Note: the PDK is modified. The flow below ran on ASAP7 with modified .lib files, in which the cells' delays, pin capacitances and power were randomly rescaled. The results are therefore not those of the original ASAP7. The other PDK files (.lef, .gds, wire RC) are unchanged.

--- src/rtl/fir_tap_sequencer_pkg.sv ---
// Shared types and sizing helpers for the time-multiplexed FIR tap sequencer.
package fir_tap_sequencer_pkg;

  typedef enum logic [1:0] {
    IDLE  = 2'd0,
    MAC   = 2'd1,
    DRAIN = 2'd2,
    DONE  = 2'd3
  } state_t;

  // Room for TAPS full-scale NxN products, so the accumulator can never wrap.
  function automatic int acc_width(input int n, input int taps);
    return 2 * n + $clog2(taps);
  endfunction

endpackage

--- src/rtl/fir_tap_sequencer_if.sv ---
// Sample-in / coefficient-rom / result-out bundle of the FIR tap sequencer.
interface fir_tap_sequencer_if
  import fir_tap_sequencer_pkg::*;
#(
  parameter int N    = 8,
  parameter int TAPS = 8
);
  localparam int ACC_W = acc_width(N, TAPS);

  logic                    in_valid;
  logic signed [N-1:0]     in_data;
  logic                    in_ready;
  logic [N-1:0]            rom_addr;
  logic signed [N-1:0]     rom_data;
  logic                    out_valid;
  logic signed [ACC_W-1:0] out_data;
  logic                    busy;

  // master is the sequencer itself; slave is the source/rom/sink around it.
  modport master (
    input  in_valid, in_data, rom_data,
    output in_ready, rom_addr, out_valid, out_data, busy
  );

  modport slave (
    output in_valid, in_data, rom_data,
    input  in_ready, rom_addr, out_valid, out_data, busy
  );

endinterface

--- src/rtl/fir_tap_sequencer_delay_line.sv ---
// Circular sample history: TAPS x N registers, one write port, one async read port.
module fir_delay_line #(
  parameter int N    = 8,
  parameter int TAPS = 8,
  parameter int KW   = $clog2(TAPS)
) (
  input  logic                clk,
  input  logic                reset,
  input  logic                we,
  input  logic [KW-1:0]       wr_idx,
  input  logic signed [N-1:0] wr_data,
  input  logic [KW-1:0]       rd_idx,
  output logic signed [N-1:0] rd_data
);

  logic signed [N-1:0] mem [TAPS];

  // Clearing on reset makes the first outputs partial sums over zero history.
  always_ff @(posedge clk or negedge reset) begin
    if (!reset) begin
      for (int i = 0; i < TAPS; i++) begin
        mem[i] <= '0;
      end
    end else if (we) begin
      mem[wr_idx] <= wr_data;
    end
  end

  assign rd_data = mem[rd_idx];

endmodule

--- src/rtl/fir_tap_sequencer.sv ---
// FIR controller: per accepted sample, walks the coefficient rom over all taps
// through one shared multiply-accumulate and emits one result.
module fir_tap_sequencer
  import fir_tap_sequencer_pkg::*;
#(
  parameter int N     = 8,
  parameter int TAPS  = 8,
  parameter int ACC_W = acc_width(N, TAPS)
) (
  input  logic clk,
  input  logic reset,
  fir_tap_sequencer_if.master bus
);

  localparam int KW = $clog2(TAPS);

  state_t                  state;
  logic [KW-1:0]           k;
  logic [KW-1:0]           wr_ptr;
  logic [KW-1:0]           wr_idx;
  logic [KW-1:0]           rd_idx;
  logic                    wr_en;
  logic signed [N-1:0]     rd_data;
  logic signed [N-1:0]     sample_d;
  logic signed [2*N-1:0]   prod;
  logic signed [ACC_W-1:0] prod_ext;
  logic signed [ACC_W-1:0] acc;
  logic signed [ACC_W-1:0] acc_sum;

  assign wr_en  = (state == IDLE) && bus.in_valid;
  assign wr_idx = wr_ptr + KW'(1);
  assign rd_idx = wr_ptr - k;

  fir_delay_line #(
    .N    (N),
    .TAPS (TAPS),
    .KW   (KW)
  ) u_delay_line (
    .clk     (clk),
    .reset   (reset),
    .we      (wr_en),
    .wr_idx  (wr_idx),
    .wr_data (bus.in_data),
    .rd_idx  (rd_idx),
    .rd_data (rd_data)
  );

  assign prod     = sample_d * bus.rom_data;
  assign prod_ext = {{(ACC_W - 2*N){prod[2*N-1]}}, prod};
  assign acc_sum  = acc + prod_ext;

  // The sample is registered alongside the rom's registered read, so the
  // product of tap k lands two edges after its address is issued; DRAIN and
  // DONE absorb the last two products of the pass.
  always_ff @(posedge clk or negedge reset) begin
    if (!reset) begin
      state         <= IDLE;
      k             <= '0;
      wr_ptr        <= '0;
      acc           <= '0;
      sample_d      <= '0;
      bus.rom_addr  <= '0;
      bus.in_ready  <= 1'b1;
      bus.out_valid <= 1'b0;
      bus.out_data  <= '0;
      bus.busy      <= 1'b0;
    end else begin
      bus.out_valid <= 1'b0;
      case (state)
        IDLE: begin
          if (bus.in_valid) begin
            wr_ptr       <= wr_idx;
            acc          <= '0;
            k            <= '0;
            bus.rom_addr <= '0;
            bus.in_ready <= 1'b0;
            bus.busy     <= 1'b1;
            state        <= MAC;
          end
        end
        MAC: begin
          sample_d <= rd_data;
          if (k != '0) begin
            acc <= acc_sum;
          end
          k            <= k + KW'(1);
          bus.rom_addr <= N'(k) + N'(1);
          if (k == KW'(TAPS - 2)) begin
            state <= DRAIN;
          end
        end
        DRAIN: begin
          sample_d <= rd_data;
          acc      <= acc_sum;
          state    <= DONE;
        end
        DONE: begin
          acc           <= acc_sum;
          bus.out_data  <= acc_sum;
          bus.out_valid <= 1'b1;
          bus.in_ready  <= 1'b1;
          bus.busy      <= 1'b0;
          state         <= IDLE;
        end
        default: begin
          state <= IDLE;
        end
      endcase
    end
  end

endmodule
--- src/flat_wrapper.sv ---
// flat-port wrapper written by rule: the top's interface ports become plain ports
module fir_tap_sequencer_flat import fir_tap_sequencer_pkg::*;
#(
  parameter int N     = 8,
  parameter int TAPS  = 8,
  parameter int ACC_W = acc_width(N, TAPS)
)
  (clk, reset, bus_in_valid, bus_in_data, bus_rom_data, bus_in_ready, bus_rom_addr, bus_out_valid, bus_out_data, bus_busy);
  fir_tap_sequencer_if #(.N(N), .TAPS(TAPS)) bus_i ();
  input  logic clk;
  input  logic reset;
  input wire logic [$bits(bus_i.in_valid)-1:0] bus_in_valid;
  input wire logic [$bits(bus_i.in_data)-1:0] bus_in_data;
  input wire logic [$bits(bus_i.rom_data)-1:0] bus_rom_data;
  output wire logic [$bits(bus_i.in_ready)-1:0] bus_in_ready;
  output wire logic [$bits(bus_i.rom_addr)-1:0] bus_rom_addr;
  output wire logic [$bits(bus_i.out_valid)-1:0] bus_out_valid;
  output wire logic [$bits(bus_i.out_data)-1:0] bus_out_data;
  output wire logic [$bits(bus_i.busy)-1:0] bus_busy;
  assign bus_i.in_valid = bus_in_valid;
  assign bus_i.in_data = bus_in_data;
  assign bus_i.rom_data = bus_rom_data;
  assign bus_in_ready = bus_i.in_ready;
  assign bus_rom_addr = bus_i.rom_addr;
  assign bus_out_valid = bus_i.out_valid;
  assign bus_out_data = bus_i.out_data;
  assign bus_busy = bus_i.busy;
  fir_tap_sequencer #(.N(N), .TAPS(TAPS), .ACC_W(ACC_W)) u_core (.clk(clk), .reset(reset), .bus(bus_i));
endmodule
--- config.mk ---
export PLATFORM = asap7
export DESIGN_NAME = fir_tap_sequencer_flat
export DESIGN_NICKNAME = d
export VERILOG_FILES = /design/src/rtl/fir_tap_sequencer_pkg.sv /design/src/rtl/fir_tap_sequencer_if.sv /design/src/rtl/fir_tap_sequencer_delay_line.sv /design/src/rtl/fir_tap_sequencer.sv /design/src/flat_wrapper.sv
export SDC_FILE = /design/constraint.sdc
export NUM_CORES = 1
export LEC_CHECK = 0
export BUFFER_PORTS_ARGS = -buffer_cell BUFx2_ASAP7_75t_R
export CAP_MARGIN = 10
export CORE_MARGIN = 2.5
export CORE_UTILIZATION = 35
export CORNER = TC
export CTS_CLUSTER_DIAMETER = 40
export CTS_CLUSTER_SIZE = 10
export DETAILED_ROUTE_END_ITERATION = 8
export GPL_ROUTABILITY_DRIVEN = 0
export PLACE_DENSITY_LB_ADDON = 0.3
export SETUP_SLACK_MARGIN = 15.0
export SLEW_MARGIN = 20
export SYNTH_ARGS = -nofsm -noshare
export SYNTH_HDL_FRONTEND = slang
export SYNTH_SLANG_ARGS = --single-unit
export TC_NLDM_LIB_FILES = /design/modified/asap7sc7p5t_AO_RVT_TT_nldm_211120.lib /design/modified/asap7sc7p5t_INVBUF_RVT_TT_nldm_220122.lib /design/modified/asap7sc7p5t_OA_RVT_TT_nldm_211120.lib /design/modified/asap7sc7p5t_SIMPLE_RVT_TT_nldm_211120.lib /design/modified/asap7sc7p5t_SEQ_RVT_TT_nldm_220123.lib
--- constraint.sdc ---
# times in ps, capacitances in fF
create_clock -name clk -period 1296 [get_ports clk]
set_input_delay 129.6 -clock clk [delete_from_list [all_inputs] [get_ports clk]]
set_output_delay 129.6 -clock clk [all_outputs]
set_load 2 [all_outputs]
--- asap7_excerpts/config.mk ---
# Excerpt of asap7/config.mk
# A value set with ?= is a default, which the design's own settings replace.
export DONT_USE_CELLS          = *x1p*_ASAP7* *xp*_ASAP7*
export DONT_USE_CELLS          += SDF* ICG*
export PLACE_DENSITY ?= 0.60
export MIN_ROUTING_LAYER       ?= M2
export MIN_CLK_ROUTING_LAYER   ?= M4
export MAX_ROUTING_LAYER       ?= M7
--- asap7_excerpts/tech.lef ---
# Excerpt of asap7/lef/asap7_tech_1x_201209.lef
LAYER M1
  TYPE ROUTING ;
  DIRECTION VERTICAL ;
  PITCH 0.036 ;
  WIDTH 0.018 ;
END M1
LAYER M2
  TYPE ROUTING ;
  DIRECTION HORIZONTAL ;
  WIDTH 0.018 ;
  PITCH 0.045 0.036 ;
END M2
LAYER M3
  TYPE ROUTING ;
  DIRECTION VERTICAL ;
  PITCH 0.036 ;
  WIDTH 0.018 ;
END M3
LAYER M4
  TYPE ROUTING ;
  DIRECTION HORIZONTAL ;
  PITCH 0.048 ;
  WIDTH 0.024 ;
END M4
LAYER M5
  TYPE ROUTING ;
  DIRECTION VERTICAL ;
  PITCH 0.048 ;
  WIDTH 0.024 ;
END M5
LAYER M6
  TYPE ROUTING ;
  DIRECTION HORIZONTAL ;
  PITCH 0.064 ;
  WIDTH 0.032 ;
END M6
LAYER M7
  TYPE ROUTING ;
  DIRECTION VERTICAL ;
  PITCH 0.064 ;
  WIDTH 0.032 ;
  TYPE ROUTING ;
  DIRECTION VERTICAL ;
END M7
# Excerpt of asap7/lef/asap7sc7p5t_28_R_1x_220121a.lef
SITE asap7sc7p5t
  CLASS CORE ;
  SIZE 0.054 BY 0.270 ;
END asap7sc7p5t
--- asap7_excerpts/setRC.tcl ---
# Excerpt of asap7/setRC.tcl
# Resistance in kohm and capacitance in fF, per um of wire. Final timing uses extracted values instead.
set_layer_rc -layer M2 -resistance 4.62311E-02 -capacitance 1.84542E-01
set_layer_rc -layer M3 -resistance 3.63251E-02 -capacitance 1.53955E-01
set_layer_rc -layer M4 -resistance 2.03083E-02 -capacitance 1.89434E-01
set_layer_rc -layer M5 -resistance 1.93005E-02 -capacitance 1.71593E-01
set_layer_rc -layer M6 -resistance 1.18619E-02 -capacitance 1.76146E-01
set_layer_rc -layer M7 -resistance 1.25311E-02 -capacitance 1.47030E-01
set_wire_rc -signal -resistance 3.23151E-02 -capacitance 1.73323E-01
set_wire_rc -clock -resistance 5.13971E-02 -capacitance 1.44549E-01
--- asap7_excerpts/modified/cells.lib ---
/* Modified .lib (not the original ASAP7 values) */
/* An excerpt, not the whole library; the values are the modified ones that the flow read. It holds,
   for a selection of cell families, the type with the most total area after synthesis of run 1. It
   also covers part of the worst setup path after layout of run 1. Delay tables are given for some
   arcs of that path, cut to the rows and columns near its slews and loads. Where several tables fit
   an arc's edges, the slowest sets its delay; tables that set no delay on this path are left out.
   The other tables are samples, cut to their first index points. All files have the units and
   conditions of the first. Other cells, attributes and tables are omitted. */
/* /design/modified/asap7sc7p5t_AO_RVT_TT_nldm_211120.lib (modified) */
library (asap7sc7p5t_AO_RVT_TT_nldm_211120) {
  delay_model : table_lookup;
  capacitive_load_unit (1,ff);
  leakage_power_unit : "1pW";
  time_unit : "1ps";
  voltage_unit : "1V";
  input_threshold_pct_fall : 50;
  input_threshold_pct_rise : 50;
  nom_voltage : 0.7;
  output_threshold_pct_fall : 50;
  output_threshold_pct_rise : 50;
  slew_lower_threshold_pct_fall : 10;
  slew_lower_threshold_pct_rise : 10;
  slew_upper_threshold_pct_fall : 90;
  slew_upper_threshold_pct_rise : 90;
  lu_table_template (delay_template_7x7_x1) {
    variable_1 : input_net_transition;
    variable_2 : total_output_net_capacitance;
  }
  cell (AO21x1_ASAP7_75t_R) {
    area : 0.08748;
    leakage_power () {
      value : 71.5865;
    }
    pin (Y) {
      direction : output;
      function : "(A1 * A2) + (B)";
    }
    pin (A1) {
      direction : input;
      capacitance : 0.461501;
    }
    pin (A2) {
      direction : input;
      capacitance : 0.473117;
    }
    pin (B) {
      direction : input;
      capacitance : 0.473712;
    }
  }
  cell (AO32x1_ASAP7_75t_R) {
    area : 0.11664;
    pin (Y) {
      direction : output;
      function : "(A1 * A2 * A3) + (B1 * B2)";
      timing () {
        related_pin : "B2";
        timing_sense : positive_unate;
        timing_type : combinational;
        when : "(A1 * A2 * !A3 * B1)";
        cell_rise (delay_template_7x7_x1) {
          index_1 ("5, 10");
          index_2 ("0.72, 1.44");
          values ( \
            "20.1999, 23.711", \
            "21.1988, 24.7169" \
          );
        }
      }
    }
    pin (A1) {
      direction : input;
      capacitance : 0.416991;
    }
    pin (A2) {
      direction : input;
      capacitance : 0.346004;
    }
    pin (A3) {
      direction : input;
      capacitance : 0.386221;
    }
    pin (B1) {
      direction : input;
      capacitance : 0.367732;
    }
    pin (B2) {
      direction : input;
      capacitance : 0.33294;
    }
  }
}
/* /design/modified/asap7sc7p5t_INVBUF_RVT_TT_nldm_220122.lib (modified) */
library (asap7sc7p5t_INVBUF_RVT_TT_nldm_211120) {
  lu_table_template (delay_template_7x7_x1) {
    variable_1 : input_net_transition;
    variable_2 : total_output_net_capacitance;
  }
  cell (BUFx2_ASAP7_75t_R) {
    area : 0.0729;
    leakage_power () {
      value : 84.5841;
    }
    pin (Y) {
      direction : output;
      function : "A";
      timing () {
        related_pin : "A";
        timing_sense : positive_unate;
        timing_type : combinational;
        cell_rise (delay_template_7x7_x1) {
          index_1 ("5, 10, 20");
          index_2 ("1.44, 2.88");
          values ( \
            "12.6829, 15.1661", \
            "14.0143, 16.4452", \
            "16.4337, 18.8811" \
          );
        }
      }
    }
    pin (A) {
      direction : input;
      capacitance : 0.55565;
    }
  }
  cell (INVx1_ASAP7_75t_R) {
    area : 0.04374;
    leakage_power () {
      value : 32.23;
    }
    pin (Y) {
      direction : output;
      function : "!A";
      timing () {
        related_pin : "A";
        timing_sense : negative_unate;
        timing_type : combinational;
        cell_rise (delay_template_7x7_x1) {
          index_1 ("5, 10, 20, 40, 80");
          index_2 ("1.44, 2.88");
          values ( \
            "11.3174, 17.9118", \
            "13.3583, 19.9098", \
            "17.5589, 24.3393", \
            "23.8034, 32.4715", \
            "32.3418, 44.5518" \
          );
        }
      }
    }
    pin (A) {
      direction : input;
      capacitance : 0.489743;
    }
  }
}
/* /design/modified/asap7sc7p5t_OA_RVT_TT_nldm_211120.lib (modified) */
library (asap7sc7p5t_OA_RVT_TT_nldm_211120) {
  lu_table_template (delay_template_7x7_x1) {
    variable_1 : input_net_transition;
    variable_2 : total_output_net_capacitance;
  }
  cell (OA21x2_ASAP7_75t_R) {
    area : 0.10206;
    leakage_power () {
      value : 90.6892;
    }
    pin (Y) {
      direction : output;
      function : "(A1 * B) + (A2 * B)";
    }
    pin (A1) {
      direction : input;
      capacitance : 0.610152;
    }
    pin (A2) {
      direction : input;
      capacitance : 0.64338;
    }
    pin (B) {
      direction : input;
      capacitance : 0.629919;
    }
  }
  cell (OAI21x1_ASAP7_75t_R) {
    area : 0.11664;
    pin (Y) {
      direction : output;
      function : "(!A1 * !A2) + (!B)";
      timing () {
        related_pin : "B";
        timing_sense : negative_unate;
        timing_type : combinational;
        when : "(!A1 * A2)";
        cell_fall (delay_template_7x7_x1) {
          index_1 ("80, 160, 320");
          index_2 ("1.44, 2.88");
          values ( \
            "32.9423, 42.8771", \
            "42.8666, 56.0452", \
            "55.6487, 73.3364" \
          );
        }
      }
    }
    pin (A1) {
      direction : input;
      capacitance : 1.22364;
    }
    pin (A2) {
      direction : input;
      capacitance : 1.04775;
    }
    pin (B) {
      direction : input;
      capacitance : 1.37576;
    }
  }
}
/* /design/modified/asap7sc7p5t_SIMPLE_RVT_TT_nldm_211120.lib (modified) */
library (asap7sc7p5t_SIMPLE_RVT_TT_nldm_211120) {
  lu_table_template (delay_template_7x7_x1) {
    variable_1 : input_net_transition;
    variable_2 : total_output_net_capacitance;
  }
  power_lut_template (power_template_7x7_x1) {
    variable_1 : input_transition_time;
    variable_2 : total_output_net_capacitance;
  }
  cell (AND2x2_ASAP7_75t_R) {
    area : 0.08748;
    leakage_power () {
      value : 116.833;
    }
    pin (Y) {
      direction : output;
      function : "(A * B)";
      timing () {
        related_pin : "A";
        timing_sense : positive_unate;
        timing_type : combinational;
        cell_fall (delay_template_7x7_x1) {
          index_1 ("80, 160, 320");
          index_2 ("1.44, 2.88, 5.76");
          values ( \
            "57.1331, 61.8083, 69.4118", \
            "76.1933, 81.368, 89.4363", \
            "102.483, 108.404, 117.335" \
          );
        }
      }
    }
    pin (A) {
      direction : input;
      capacitance : 0.405994;
    }
    pin (B) {
      direction : input;
      capacitance : 0.44211;
    }
  }
  cell (FAx1_ASAP7_75t_R) {
    area : 0.20412;
    leakage_power () {
      value : 127.313;
    }
    pin (CON) {
      direction : output;
      function : "(!A * !B) + (!A * !CI) + (!B * !CI)";
      internal_power () {
        related_pin : "CI";
        when : "(!A * B)";
        rise_power (power_template_7x7_x1) {
          index_1 ("5, 10, 20");
          index_2 ("0.72, 1.44, 2.88");
          values ( \
            "0.269644, 0.270691, 0.271683", \
            "0.267736, 0.268658, 0.269878", \
            "0.261916, 0.264712, 0.266441" \
          );
        }
      }
    }
    pin (SN) {
      direction : output;
      function : "(A * B * !CI) + (A * !B * CI) + (!A * B * CI) + (!A * !B * !CI)";
      timing () {
        related_pin : "A";
        timing_sense : positive_unate;
        timing_type : combinational;
        when : "(B * !CI)";
        cell_fall (delay_template_7x7_x1) {
          index_1 ("40, 80");
          index_2 ("0.72, 1.44");
          values ( \
            "33.4351, 43.3357", \
            "39.4793, 49.9196" \
          );
        }
      }
    }
    pin (A) {
      direction : input;
      capacitance : 2.11927;
    }
    pin (B) {
      direction : input;
      capacitance : 2.31618;
    }
    pin (CI) {
      direction : input;
      capacitance : 1.73357;
    }
  }
  cell (NAND2x1_ASAP7_75t_R) {
    area : 0.08748;
    leakage_power () {
      value : 65.6896;
    }
    pin (Y) {
      direction : output;
      function : "(!A) + (!B)";
      timing () {
        related_pin : "B";
        timing_sense : negative_unate;
        timing_type : combinational;
        cell_rise (delay_template_7x7_x1) {
          index_1 ("10, 20, 40");
          index_2 ("5.76, 11.52");
          values ( \
            "31.8159, 55.5274", \
            "35.5164, 59.3703", \
            "43.4888, 67.1859" \
          );
        }
      }
    }
    pin (A) {
      direction : input;
      capacitance : 1.19812;
    }
    pin (B) {
      direction : input;
      capacitance : 1.1983;
    }
  }
  cell (NOR2x1_ASAP7_75t_R) {
    area : 0.08748;
    leakage_power () {
      value : 73.0359;
    }
    pin (Y) {
      direction : output;
      function : "(!A * !B)";
      timing () {
        related_pin : "A";
        timing_sense : negative_unate;
        timing_type : combinational;
        cell_fall (delay_template_7x7_x1) {
          index_1 ("20, 40");
          index_2 ("0.72, 1.44, 2.88");
          values ( \
            "9.83592, 11.8273, 15.334", \
            "13.0386, 15.8327, 20.2068" \
          );
        }
      }
    }
    pin (A) {
      direction : input;
      capacitance : 0.811102;
    }
    pin (B) {
      direction : input;
      capacitance : 0.823916;
    }
  }
  cell (OR3x1_ASAP7_75t_R) {
    area : 0.08748;
    leakage_power () {
      value : 83.9685;
    }
    pin (Y) {
      direction : output;
      function : "(A) + (B) + (C)";
      timing () {
        related_pin : "A";
        timing_sense : positive_unate;
        timing_type : combinational;
        cell_rise (delay_template_7x7_x1) {
          index_1 ("5, 10");
          index_2 ("0.72, 1.44, 2.88");
          values ( \
            "15.1674, 18.6561, 25.286", \
            "17.0777, 20.5598, 27.2002" \
          );
        }
      }
    }
    pin (A) {
      direction : input;
      capacitance : 0.538273;
    }
    pin (B) {
      direction : input;
      capacitance : 0.503286;
    }
    pin (C) {
      direction : input;
      capacitance : 0.503547;
    }
  }
  cell (TIEHIx1_ASAP7_75t_R) {
    area : 0.04374;
    leakage_power () {
      value : 0.552405;
    }
    pin (H) {
      direction : output;
      function : "1";
    }
  }
  cell (XNOR2x2_ASAP7_75t_R) {
    area : 0.16038;
    leakage_power () {
      value : 137.191;
    }
    pin (Y) {
      direction : output;
      function : "(A * B) + (!A * !B)";
      timing () {
        related_pin : "B";
        timing_sense : negative_unate;
        timing_type : combinational;
        when : "!A";
        cell_rise (delay_template_7x7_x1) {
          index_1 ("5, 10, 20, 40");
          index_2 ("1.44, 2.88");
          values ( \
            "23.9708, 26.7779", \
            "25.2768, 28.0651", \
            "27.8139, 30.6233", \
            "32.0186, 34.8255" \
          );
        }
      }
      internal_power () {
        related_pin : "B";
        when : "!A";
        rise_power (power_template_7x7_x1) {
          index_1 ("5, 10");
          index_2 ("1.44, 2.88, 5.76");
          values ( \
            "0.450516, 0.457727, 0.464813", \
            "0.446873, 0.453785, 0.460612" \
          );
        }
      }
    }
    pin (A) {
      direction : input;
      capacitance : 0.807304;
    }
    pin (B) {
      direction : input;
      capacitance : 0.780489;
    }
  }
}
/* /design/modified/asap7sc7p5t_SEQ_RVT_TT_nldm_220123.lib (modified) */
library (asap7sc7p5t_SEQ_RVT_TT_nldm_220123) {
  lu_table_template (delay_template_7x7) {
    variable_1 : input_net_transition;
    variable_2 : total_output_net_capacitance;
  }
  power_lut_template (passive_power_template_7x1) {
    variable_1 : input_transition_time;
  }
  cell (DFFASRHQNx1_ASAP7_75t_R) {
    area : 0.37908;
    leakage_power () {
      value : 141.392;
    }
    pin (QN) {
      direction : output;
      function : "IQN";
      timing () {
        related_pin : "CLK";
        timing_sense : non_unate;
        timing_type : rising_edge;
        cell_rise (delay_template_7x7) {
          index_1 ("10, 20");
          index_2 ("2.88, 5.76");
          values ( \
            "76.74, 92.9642", \
            "80.608, 96.8265" \
          );
        }
      }
    }
    pin (CLK) {
      direction : input;
      capacitance : 0.36569;
      internal_power () {
        when : "(!D * !RESETN * !SETN * !QN)";
        rise_power (passive_power_template_7x1) {
          index_1 ("5, 10");
          values ( \
            "0.435233, 0.430496" \
          );
        }
      }
    }
    pin (D) {
      direction : input;
      capacitance : 0.443726;
    }
    pin (RESETN) {
      direction : input;
      capacitance : 0.584434;
    }
    pin (SETN) {
      direction : input;
      capacitance : 0.852766;
    }
    ff (IQN,IQNN) {
      clear : "!SETN";
      clocked_on : "CLK";
      next_state : "!D";
      preset : "!RESETN";
    }
  }
}
Results with the modified .lib:
# Use of the excerpt's cells after synthesis of run 1
# cell count area_um2
set synth_cell_usage {}
lappend synth_cell_usage {DFFASRHQNx1 122 46.248}
lappend synth_cell_usage {FAx1 66 13.472}
lappend synth_cell_usage {XNOR2x2 54 8.661}
lappend synth_cell_usage {AO21x1 87 7.611}
lappend synth_cell_usage {NAND2x1 83 7.261}
lappend synth_cell_usage {INVx1 146 6.386}
lappend synth_cell_usage {NOR2x1 57 4.986}
lappend synth_cell_usage {AND2x2 56 4.899}
lappend synth_cell_usage {OA21x2 47 4.797}
lappend synth_cell_usage {BUFx2 56 4.082}
lappend synth_cell_usage {OAI21x1 25 2.916}
lappend synth_cell_usage {OR3x1 26 2.274}
lappend synth_cell_usage {AO32x1 12 1.400}
lappend synth_cell_usage {TIEHIx1 1 0.044}
lappend synth_cell_usage {{other types (20)} 142 18.677}
lappend synth_cell_usage {total 980 133.713}

# Cell delays on the worst setup path of the routed design of run 1
# Extracted parasitics: loads include the wires, and delays are computed at the effective capacitance, not at the whole load.
dict set report layout_path_start {
  kind {register to register}
  launch_clk_at_ps 62.1
}
# cell pins edge_in_out input_wire_delay_ps input_transition_ps fanout load_cap_fF cell_delay_ps
set layout_path_arcs {}
lappend layout_path_arcs {DFFASRHQNx1 {CLK to QN} {rise to rise} 0.0 10.8 4 2.97 77.4}
lappend layout_path_arcs {INVx1 {A to Y} {rise to fall} 0.1 46.5 13 12.83 68.4}
lappend layout_path_arcs {AND2x2 {A to Y} {fall to fall} 1.2 111.1 4 4.00 72.3}
lappend layout_path_arcs {NAND2x1 {B to Y} {fall to rise} 0.4 29.7 9 11.33 61.5}
lappend layout_path_arcs {OAI21x1 {B to Y} {rise to fall} 0.8 116.3 1 2.16 43.1}
lappend layout_path_arcs {FAx1 {A to SN} {fall to fall} 0.1 55.4 1 0.55 33.3}
lappend layout_path_arcs {INVx1 {A to Y} {fall to rise} 0.0 21.1 1 1.77 19.4}
lappend layout_path_arcs {FAx1 {CI to SN} {rise to fall} 0.1 23.9 1 0.55 27.5}
lappend layout_path_arcs {INVx1 {A to Y} {fall to rise} 0.0 17.4 1 2.35 20.6}
lappend layout_path_arcs {FAx1 {B to SN} {rise to fall} 0.1 28.7 7 5.88 97.3}
lappend layout_path_arcs {OAI21x1 {A1 to Y} {fall to rise} 0.6 123.1 2 1.68 49.5}
lappend layout_path_arcs {AND3x1 {C to Y} {rise to rise} 0.1 57.3 1 0.63 41.3}
lappend layout_path_arcs {OA22x2 {B1 to Y} {rise to rise} 0.0 18.5 2 1.10 32.3}
lappend layout_path_arcs {AND4x1 {B to Y} {rise to rise} 0.1 14.1 1 0.92 42.2}
lappend layout_path_arcs {NOR2x1 {A to Y} {rise to fall} 0.1 22.8 3 2.60 15.1}
lappend layout_path_arcs {OA22x2 {B2 to Y} {fall to fall} 0.5 18.3 1 0.81 37.1}
lappend layout_path_arcs {XNOR2x2 {B to Y} {fall to rise} 0.1 12.6 2 1.00 25.1}
lappend layout_path_arcs {AO32x1 {B2 to Y} {rise to rise} 0.1 8.9 1 0.49 19.8}
dict set report layout_capture {
  arrival_ps 850.2
  t_required_ps 1335.9
  path_slack_ps 485.7
}

Results with the modified .lib:
==> out/metrics.cfg, run 1 <==
[sta]
tightest_slew_ps=205
setup_tns_ps=0
slew_headroom_pct=35.9
fmax_ghz=1.23
report.final.slew_viol_count=0
grt_setup_unrepaired=false
finalHoldViolCount=0
post-route-period-util_pct=62.5
fin_crit_ps=810
fin_skew_ps=4.94
finalSetupViolCount=0

[route]
route.vias.total=8541
wirelength_um=2680
first_iter_violations=216
drc=0
ant_nets=0
routedWlPerCell_um=2.12
viasPerCell=6.74
dr.pass1.iters=4

[finish]
mostFrequentLayoutCells=INVx1, DFFASRHQNx1, TIEHIx1
final_common_cell=INVx1
nets=1198
multi_input_area_um2=76.7
antenna_cells=0
ff_latch_area_um2=46.2
n_fill_cell=1845
area_delta_synth_final_pct=10.9
drive_gt1_share_pct=28.1

[clocking]
htreeDepth=4
ctsResizeCount=0
postCtsSetupBuffers=0
clkSlewWorstSetupHoldPaths_ps=11
cts_buffer_depth=2
cts_tree=built
hold_buffers=0
clk_latency_ps=64
cts_buffers=17
clock_sinks=122
root_buffer=BUFx4

[worst_setup_path]
cp_slowest_stage_delay_ps=97
cp_max_fo=13
cp_slowest_cell=FAx1
criticalPathCategory=reg2reg
crit_arrival_ps=850
path_cells=INVx1 -> AND2x2 -> NAND2x1 -> OAI21x1 -> FAx1 -> INVx1 -> FAx1 -> INVx1 -> FAx1 -> OAI21x1 -> AND3x1 -> OA22x2 -> AND4x1 -> NOR2x1 -> OA22x2 -> XNOR2x2 -> AO32x1
critPathTopFamily=simple AND/OR/NAND/NOR gates
crit_path_end_kind=register
cp-start-kind=register
worstPathRequired_ps=1336
critPathBufInv=3

[global_routing]
overflow=0
grt_pass1_vias=8103
grt_use_total_pct=5.51
grt_max_degree=81
grt_pass1_wl_um=4330

[min_path]
hold_path.class=reg2reg

[yosys]
synth_warnings=1
synth_area_um2=134
synth_top_area_cell=DFFASRHQNx1
syn_area_per_cell_um2=0.136
synth_top_area_share_pct=34.6
ys_types=34
seq_area_frac_synth_pct=34.6
synthCells=980
synthTopCellsByArea=DFFASRHQNx1, FAx1, XNOR2x2
ys_ff_latch=122

[floorplanning]
die_width_um=24.5
num_rows=71
die-area_um2=602
start_util_pct=35.8
die_h_um=24.5
core_region_area_um2=374
pin_count=49

[placed_design]
portBuffers=44
place_hpwl_um=1980

[flow_run]
max-cap-violations=0

[run_status]
outcome=finished, final reports clean

-- through the flow --
step	instance area, um2	hold slack [ps]	std cells	worst slack (ps)	util [%]
CTS	148	68.6	1267	488	39.7
global placement	143	68.0	1236	497	38.1
global route	148	71.6	1267	450	39.7
detailed placement	143	68.9	1236	490	38.1
floorplan	139	65.0	1104	553	-
finish	148	67.8	1267	486	39.7
-- path summary, 6_finish.rpt --
| check | start | end | slack, ps | cells after the start |
|---|---|---|---|---|
| setup / recovery | u_core.sample_d[7] | u_core.acc[17] | 486 | 17 |
| hold / removal | u_core.bus.in_ready | u_core.bus.in_ready | 68 | 1 |
| setup reg to reg | u_core.sample_d[7] | u_core.acc[17] | 486 | 17 |
| hold reg to reg | u_core.bus.in_ready | u_core.bus.in_ready | 68 | 1 |
| max in group asynchronous | reset | u_core.u_delay_line.mem[1] | 1090 | 2 |
| min in group asynchronous | reset | u_core.bus.out_valid | 74 | 1 |
-- state kept, by name, indices dropped and copies added (netlist names) --
name,flops
u_core.wr_ptr,3
u_core.acc,19
u_core.bus.out_data,19
u_core.bus.in_ready,1
u_core.k,2
u_core.state,2
u_core.bus.rom_addr,2
u_core.bus.busy,1
u_core.u_delay_line.mem,64
u_core.sample_d,8
u_core.bus.out_valid,1
-- layer usage --
layer / wire length, um / GRT usage (%) / vias to the layer above
M1: - / - / 3141
M2: 1090 / 12.7 / 4969
M3: 1340 / 11.0 / 375
M4: 175 / 1.61 / 56
M5: 72 / 1.40 / 0
M6: 0 / 0 / 0
M7: 0 / 0 / -
-- cell type report --
class                           instances  area share, %
Inverter                              146           4.31
Tie cell                              126           3.72
Clock buffer                           21           3.02
Timing Repair Buffer                   48           2.40
Tap cell                              142           2.79
Sequential cell                       122           31.2
Multi-Input combinational cell        652           51.7
Clock inverter                         10          0.875
-- Yosys cell counts --
cell type / count
NOR3x1: 1
OA221x2: 1
XNOR2x1: 2
OR3x1: 26
TIEHIx1: 1
BUFx6f: 1
XOR2x2: 24
INVx1: 146
AOI21x1: 2
NAND2x1: 83
FAx1: 66
OAI22x1: 16
MAJx2: 12
OR4x1: 2
AO21x1: 87
OA211x2: 26
AND3x1: 15
OR2x2: 15
OA22x2: 2
OA21x2: 47
NOR2x1: 57
DFFASRHQNx1: 122
BUFx3: 1
AOI211x1: 16
AO221x1: 1
AO32x1: 12
AND4x1: 2
OAI21x1: 25
AO22x1: 1
BUFx2: 56
TIELOx1: 1
XNOR2x2: 54
AO31x2: 1
AND2x2: 56
-- cells by family after synthesis --
group	synth area share, %
AND/OR/NAND/NOR	16.9
flip-flops	34.6
other	0.0654
XOR/XNOR	9.62
AO/OA/AOI/OAI	19.6
adder cells (fa/ha/maj)	11.3
buffers and inverters	8.00
Power of run 1 is left out: the tool's default activity adds up to more than one toggle a clock period on the data nets, which glitch-free logic cannot reach.
==> run 2, diff against run 1 <==
==> constraint.sdc (replaced) <==
# times in ps, capacitances in fF
create_clock -name clk -period 665 [get_ports clk]
set_input_delay 66.5 -clock clk [delete_from_list [all_inputs] [get_ports clk]]
set_output_delay 66.5 -clock clk [all_outputs]
set_load 2 [all_outputs]
Results with the modified .lib:
==> run 2 against run 1 <==
Effect of this change:
- sequential cell count is the same
- clock-buffer cell count stayed put
- clock skew is 0.63 ps lower
- sequential share of layout area fell by 1.5 points
- critical endpoint is now u_core.acc[18]
- highest routed layer unchanged
==> out/metrics.cfg, run 2 (synthesis gave the netlist of run 1 again) <==
[worst_setup_path]
criticalPathCategory=reg2reg
crit_path_end_kind=register
cp-start-kind=register
cp_max_fo=5
worstPathRequired_ps=705
crit_arrival_ps=704

[flow_run]
max-cap-violations=0

[sta]
fin_crit_ps=664
slew_headroom_pct=33.3
fmax_ghz=1.51
report.final.slew_viol_count=0
whs_ps=11.0
grt_setup_unrepaired=true
finalHoldViolCount=0
fin_skew_ps=4.31
tightest_slew_ps=213
finalSetupViolCount=0
post-route-period-util_pct=99.9

[clocking]
cts_buffer_depth=2
cts_buffers=17
htreeDepth=4
root_buffer=BUFx4
cts_tree=built
clkSlewWorstSetupHoldPaths_ps=11
clk_latency_ps=63
clock_sinks=122
hold_buffers=0

[run_status]
outcome=finished, final reports clean

[finish]
multi_input_area_um2=77.5
fin_util_pct=41.7
largest_reg_flops=64
top_register=u_core.u_delay_line.mem
stdcell_area_um2=156
mostFrequentLayoutCells=INVx1, DFFASRHQNx1, TIEHIx1
top_regs=u_core.u_delay_line.mem (64), u_core.acc (19), u_core.bus.out_data (19)
antenna_cells=0
ff_latch_area_um2=46.2
final_common_cell=INVx1
n_fill_cell=1911
drive_gt1_share_pct=34.1
area_delta_synth_final_pct=16.7
nets=1268

[floorplanning]
start_util_pct=35.8
pin_count=49
core_region_area_um2=374
die-area_um2=602
num_rows=71
die_h_um=24.5
die_width_um=24.5

[min_path]
hold_path.class=in2async

[global_routing]
grt_pass1_wl_um=4370
grt_pass1_vias=8276
grt_max_degree=85
grt_use_total_pct=5.57
overflow=0

[placed_design]
place_hpwl_um=2030
dpl-instance-area_um2=147
portBuffers=44

[route]
m2Wirelength_um=1090
m4_length_um=164
route.vias.total=8779
viasPerCell=6.56
dr_wl_m3_um=1430
routedWlPerCell_um=2.05
wirelength_um=2750
drc=0
dr.pass1.iters=4
ant_nets=0
first_iter_violations=170

## run 2: cell count changes in the layout (fill, tap and decap cells not counted), moves of 9 or more
cell | previous run | this run
NAND2x1 | 83 | 74
NAND2x2 | 0 | 9
BUFx3 | 4 | 72
INVx1 | 147 | 137
INVx2 | 0 | 9
## run 2: metal layers
layer / vias to the layer above / track usage [%] / part of all wire [%]
M7: - / 0 / 0
M6: 0 / 0 / 0
M2: 5129 / 12.3 / 40
M4: 54 / 1.67 / 6.0
M5: 0 / 1.13 / 2.1
M3: 314 / 11.8 / 52
M1: 3282 / - / -
## run 2: path summary, 6_finish.rpt
| path | from | end | slack [ps] | depth (start not counted) |
|---|---|---|---|---|
| max | u_core.sample_d[3] | u_core.acc[18] | 0.6 | 19 |
| min | reset | u_core.bus.out_valid | 11 | 1 |
| min in group clk | bus_in_data[7] | u_core.u_delay_line.mem[55] | 26 | 2 |
| min reg2reg | u_core.bus.in_ready | u_core.bus.in_ready | 68 | 1 |
| max in group asynchronous | reset | u_core.u_delay_line.mem[44] | 517 | 2 |
| max reg2reg | u_core.sample_d[3] | u_core.acc[18] | 0.6 | 19 |
## run 2: timing repair
item | in CTS | in global routing
resized for setup | 3 | 5
pin swaps | 10 | 17
setup buffers | 14 | 9
setup endpoints to repair | 13 | 15
## run 2: final cells by class
type	count	share of cell area [%]
clock buffers	21	3.08
clock inverters	11	0.953
inverters	146	4.18
multi-input cells	652	49.7
flip-flops and latches	122	29.6
well taps	142	2.65
tie cells	126	3.53
repair buffers	118	6.28
## run 2: metrics by stage
| step | setup TNS [ps] | setup WS [ps] | cells |
|---|---|---|---|
| after floorplan | -52.1 | -24.2 | 1104 |
| after global placement | -8.60 | -7.08 | 1283 |
| after global routing | -160 | -30.3 | 1338 |
| after CTS | -7.86 | -7.42 | 1329 |
| final | 0 | 0.631 | 1338 |
| after detailed placement | -45.3 | -18.3 | 1283 |
## run 2: critical path, cell delays in order, from the launching register on
cell and delay, ps:
DFFASRHQNx1 70, INVx2 28, BUFx3 22, NAND2x2 11, FAx1 50, FAx1 35
INVx1 20, FAx1 28, INVx1 18, FAx1 52, FAx1 46, INVx1 28
FAx1 21, OA211x2 44, AO221x1 32, OA211x2 47, AO21x1 24, AO32x1 29
XNOR2x1 12, AO32x1 22
Power of run 2 is left out for the same reason.
==> run 3, diff against run 2 <==
--- a/config.mk
+++ b/config.mk
@@ -15,6 +15,7 @@
 export DETAILED_ROUTE_END_ITERATION = 8
 export GPL_ROUTABILITY_DRIVEN = 0
 export PLACE_DENSITY_LB_ADDON = 0.3
+export RECOVER_POWER = 25
 export SETUP_SLACK_MARGIN = 15.0
 export SLEW_MARGIN = 20
 export SYNTH_ARGS = -nofsm -noshare
Results with the modified .lib:
==> run 3 against run 2 <==
Effect of this change:
- via count increased by 0.46%
- fmax barely moved
- register-to-register slack hardly changed
- worst setup slack about the same
- sequential cell count did not move
- critical path depth unchanged
==> out/metrics.cfg, run 3 (synthesis gave the netlist of run 1 again) <==
[worst_setup_path]
cpMostUsedCell=FAx1
path_cells=INVx2 -> BUFx3 -> NAND2x2 -> FAx1 -> FAx1 -> INVx1 -> FAx1 -> INVx1 -> FAx1 -> FAx1 -> INVx1 -> FAx1 -> OA211x2 -> AO221x1 -> OA211x2 -> AO21x1 -> AO32x1 -> XNOR2x1 -> AO32x1
cp_max_fo=5
critPathCapture=u_core.acc[18]
r2r_cells=19
cp-start-kind=register
crit_path_end_kind=register
critPathLaunch=u_core.sample_d[3]
cp_slowest_stage_delay_ps=70
worstReg2RegStart=u_core.sample_d[3]
worstPathRequired_ps=705
criticalPathCategory=reg2reg
cp_slowest_cell=DFFASRHQNx1
reg2reg_to=u_core.acc[18]
r2r_slack_ps=0.6
crit_arrival_ps=704

[finish]
mostFrequentLayoutCells=INVx1, DFFASRHQNx1, TIEHIx1
largest_reg_flops=64
final_cells=1338
top_regs=u_core.u_delay_line.mem (64), u_core.acc (19), u_core.bus.out_data (19)
antenna_cells=0
fin_util_pct=41.7
final_common_cell=INVx1
top_register=u_core.u_delay_line.mem
drive_gt1_share_pct=34.1
nets=1268
area_delta_synth_final_pct=16.7

[route]
ant_nets=0
m4_length_um=161
route.vias.total=8819
routedWlPerCell_um=2.06
first_iter_violations=161
dr.pass1.iters=4
m2Wirelength_um=1080
drc=0
wirelength_um=2750
dr_wl_m3_um=1450
viasPerCell=6.59

[sta]
finalHoldViolCount=0
grt_setup_unrepaired=true
fin_ws_ps=0.649
finalSetupViolCount=0
fmax_ghz=1.51
fin_skew_ps=4.31
slew_headroom_pct=18.1
report.final.slew_viol_count=0
post-route-period-util_pct=99.9
tightest_slew_ps=262
fin_crit_ps=664
setup_tns_ps=0

[placed_design]
dp_cells=1283
portBuffers=44
place_hpwl_um=2030
place_ws_ps=-18.3

[clocking]
cts_buffers=17
cts_tree=built
clkSlewWorstSetupHoldPaths_ps=11
root_buffer=BUFx4
htreeDepth=4
clk_latency_ps=63
cts_buffer_depth=2
clock_sinks=122

[floorplanning]
die_h_um=24.5
start_util_pct=35.8
pin_count=49
core_region_area_um2=374
die_width_um=24.5
die-area_um2=602
num_rows=71

[min_path]
hold_path.class=in2async

[flow_run]
max-cap-violations=0

[global_routing]
grt_pass1_vias=8276
grt_use_total_pct=5.57
overflow=0
grt_pass1_wl_um=4370
grt_max_degree=85

[run_status]
outcome=finished, final reports clean

run 3: cell type report:
class	count	area, um2
Clock buffer	21	4.80
Multi-Input combinational cell	652	77.5
Clock inverter	11	1.49
Tie cell	126	5.51
Timing Repair Buffer	118	9.78
Tap cell	142	4.14
Fill cell	1911	218
Inverter	146	6.52
Sequential cell	122	46.2
run 3: critical path: cells and delay by family (launching register included):
family                     cells  cell delay, ps
adders and majority gates      6             232
AOI/OAI and AO/OA              6             199
buffers and inverters          5             116
DFF                            1              70
xor gates and xnor gates       1              12
and+or+nand+nor                1              11
run 3: how the worst min path moves through the flow:
stage                        from              endpoint  slack (ps)  cells after the start
detailed placement  u_core.acc[2]         u_core.acc[2]          68                      1
floorplan                   reset   u_core.bus.in_ready          36                      0
CTS                         reset  u_core.bus.out_valid          11                      1
global route                reset  u_core.bus.out_valid          10                      1
finish                      reset  u_core.bus.out_valid          11                      1
global placement    u_core.acc[2]         u_core.acc[2]          67                      1
run 3: per-layer routing:
| layer | up-vias | share of wire (%) | GRT usage (%) |
|---|---|---|---|
| M7 | - | 0 | 0 |
| M6 | 0 | 0 | 0 |
| M5 | 0 | 2.1 | 1.13 |
| M4 | 54 | 5.9 | 1.67 |
| M3 | 328 | 53 | 11.8 |
| M2 | 5155 | 39 | 12.3 |
| M1 | 3282 | - | - |
run 3: stage by stage:
| stage | hold WS, ps | area, um2 |
|---|---|---|
| finish | 11.0 | 156 |
| global route | 9.93 | 156 |
| CTS | 11.0 | 155 |
| detailed placement | 68.1 | 147 |
| global placement | 67.5 | 147 |
| floorplan | 35.8 | 140 |
run 3: what timing repair did:
action,in CTS,in global routing
endpoints found under the setup margin,13,15
setup buffers,14,9
pin swaps,10,17
hold buffers,0,0
gates resized for setup,3,5
endpoints found under the hold margin,0,0
Power of run 3 is left out for the same reason.
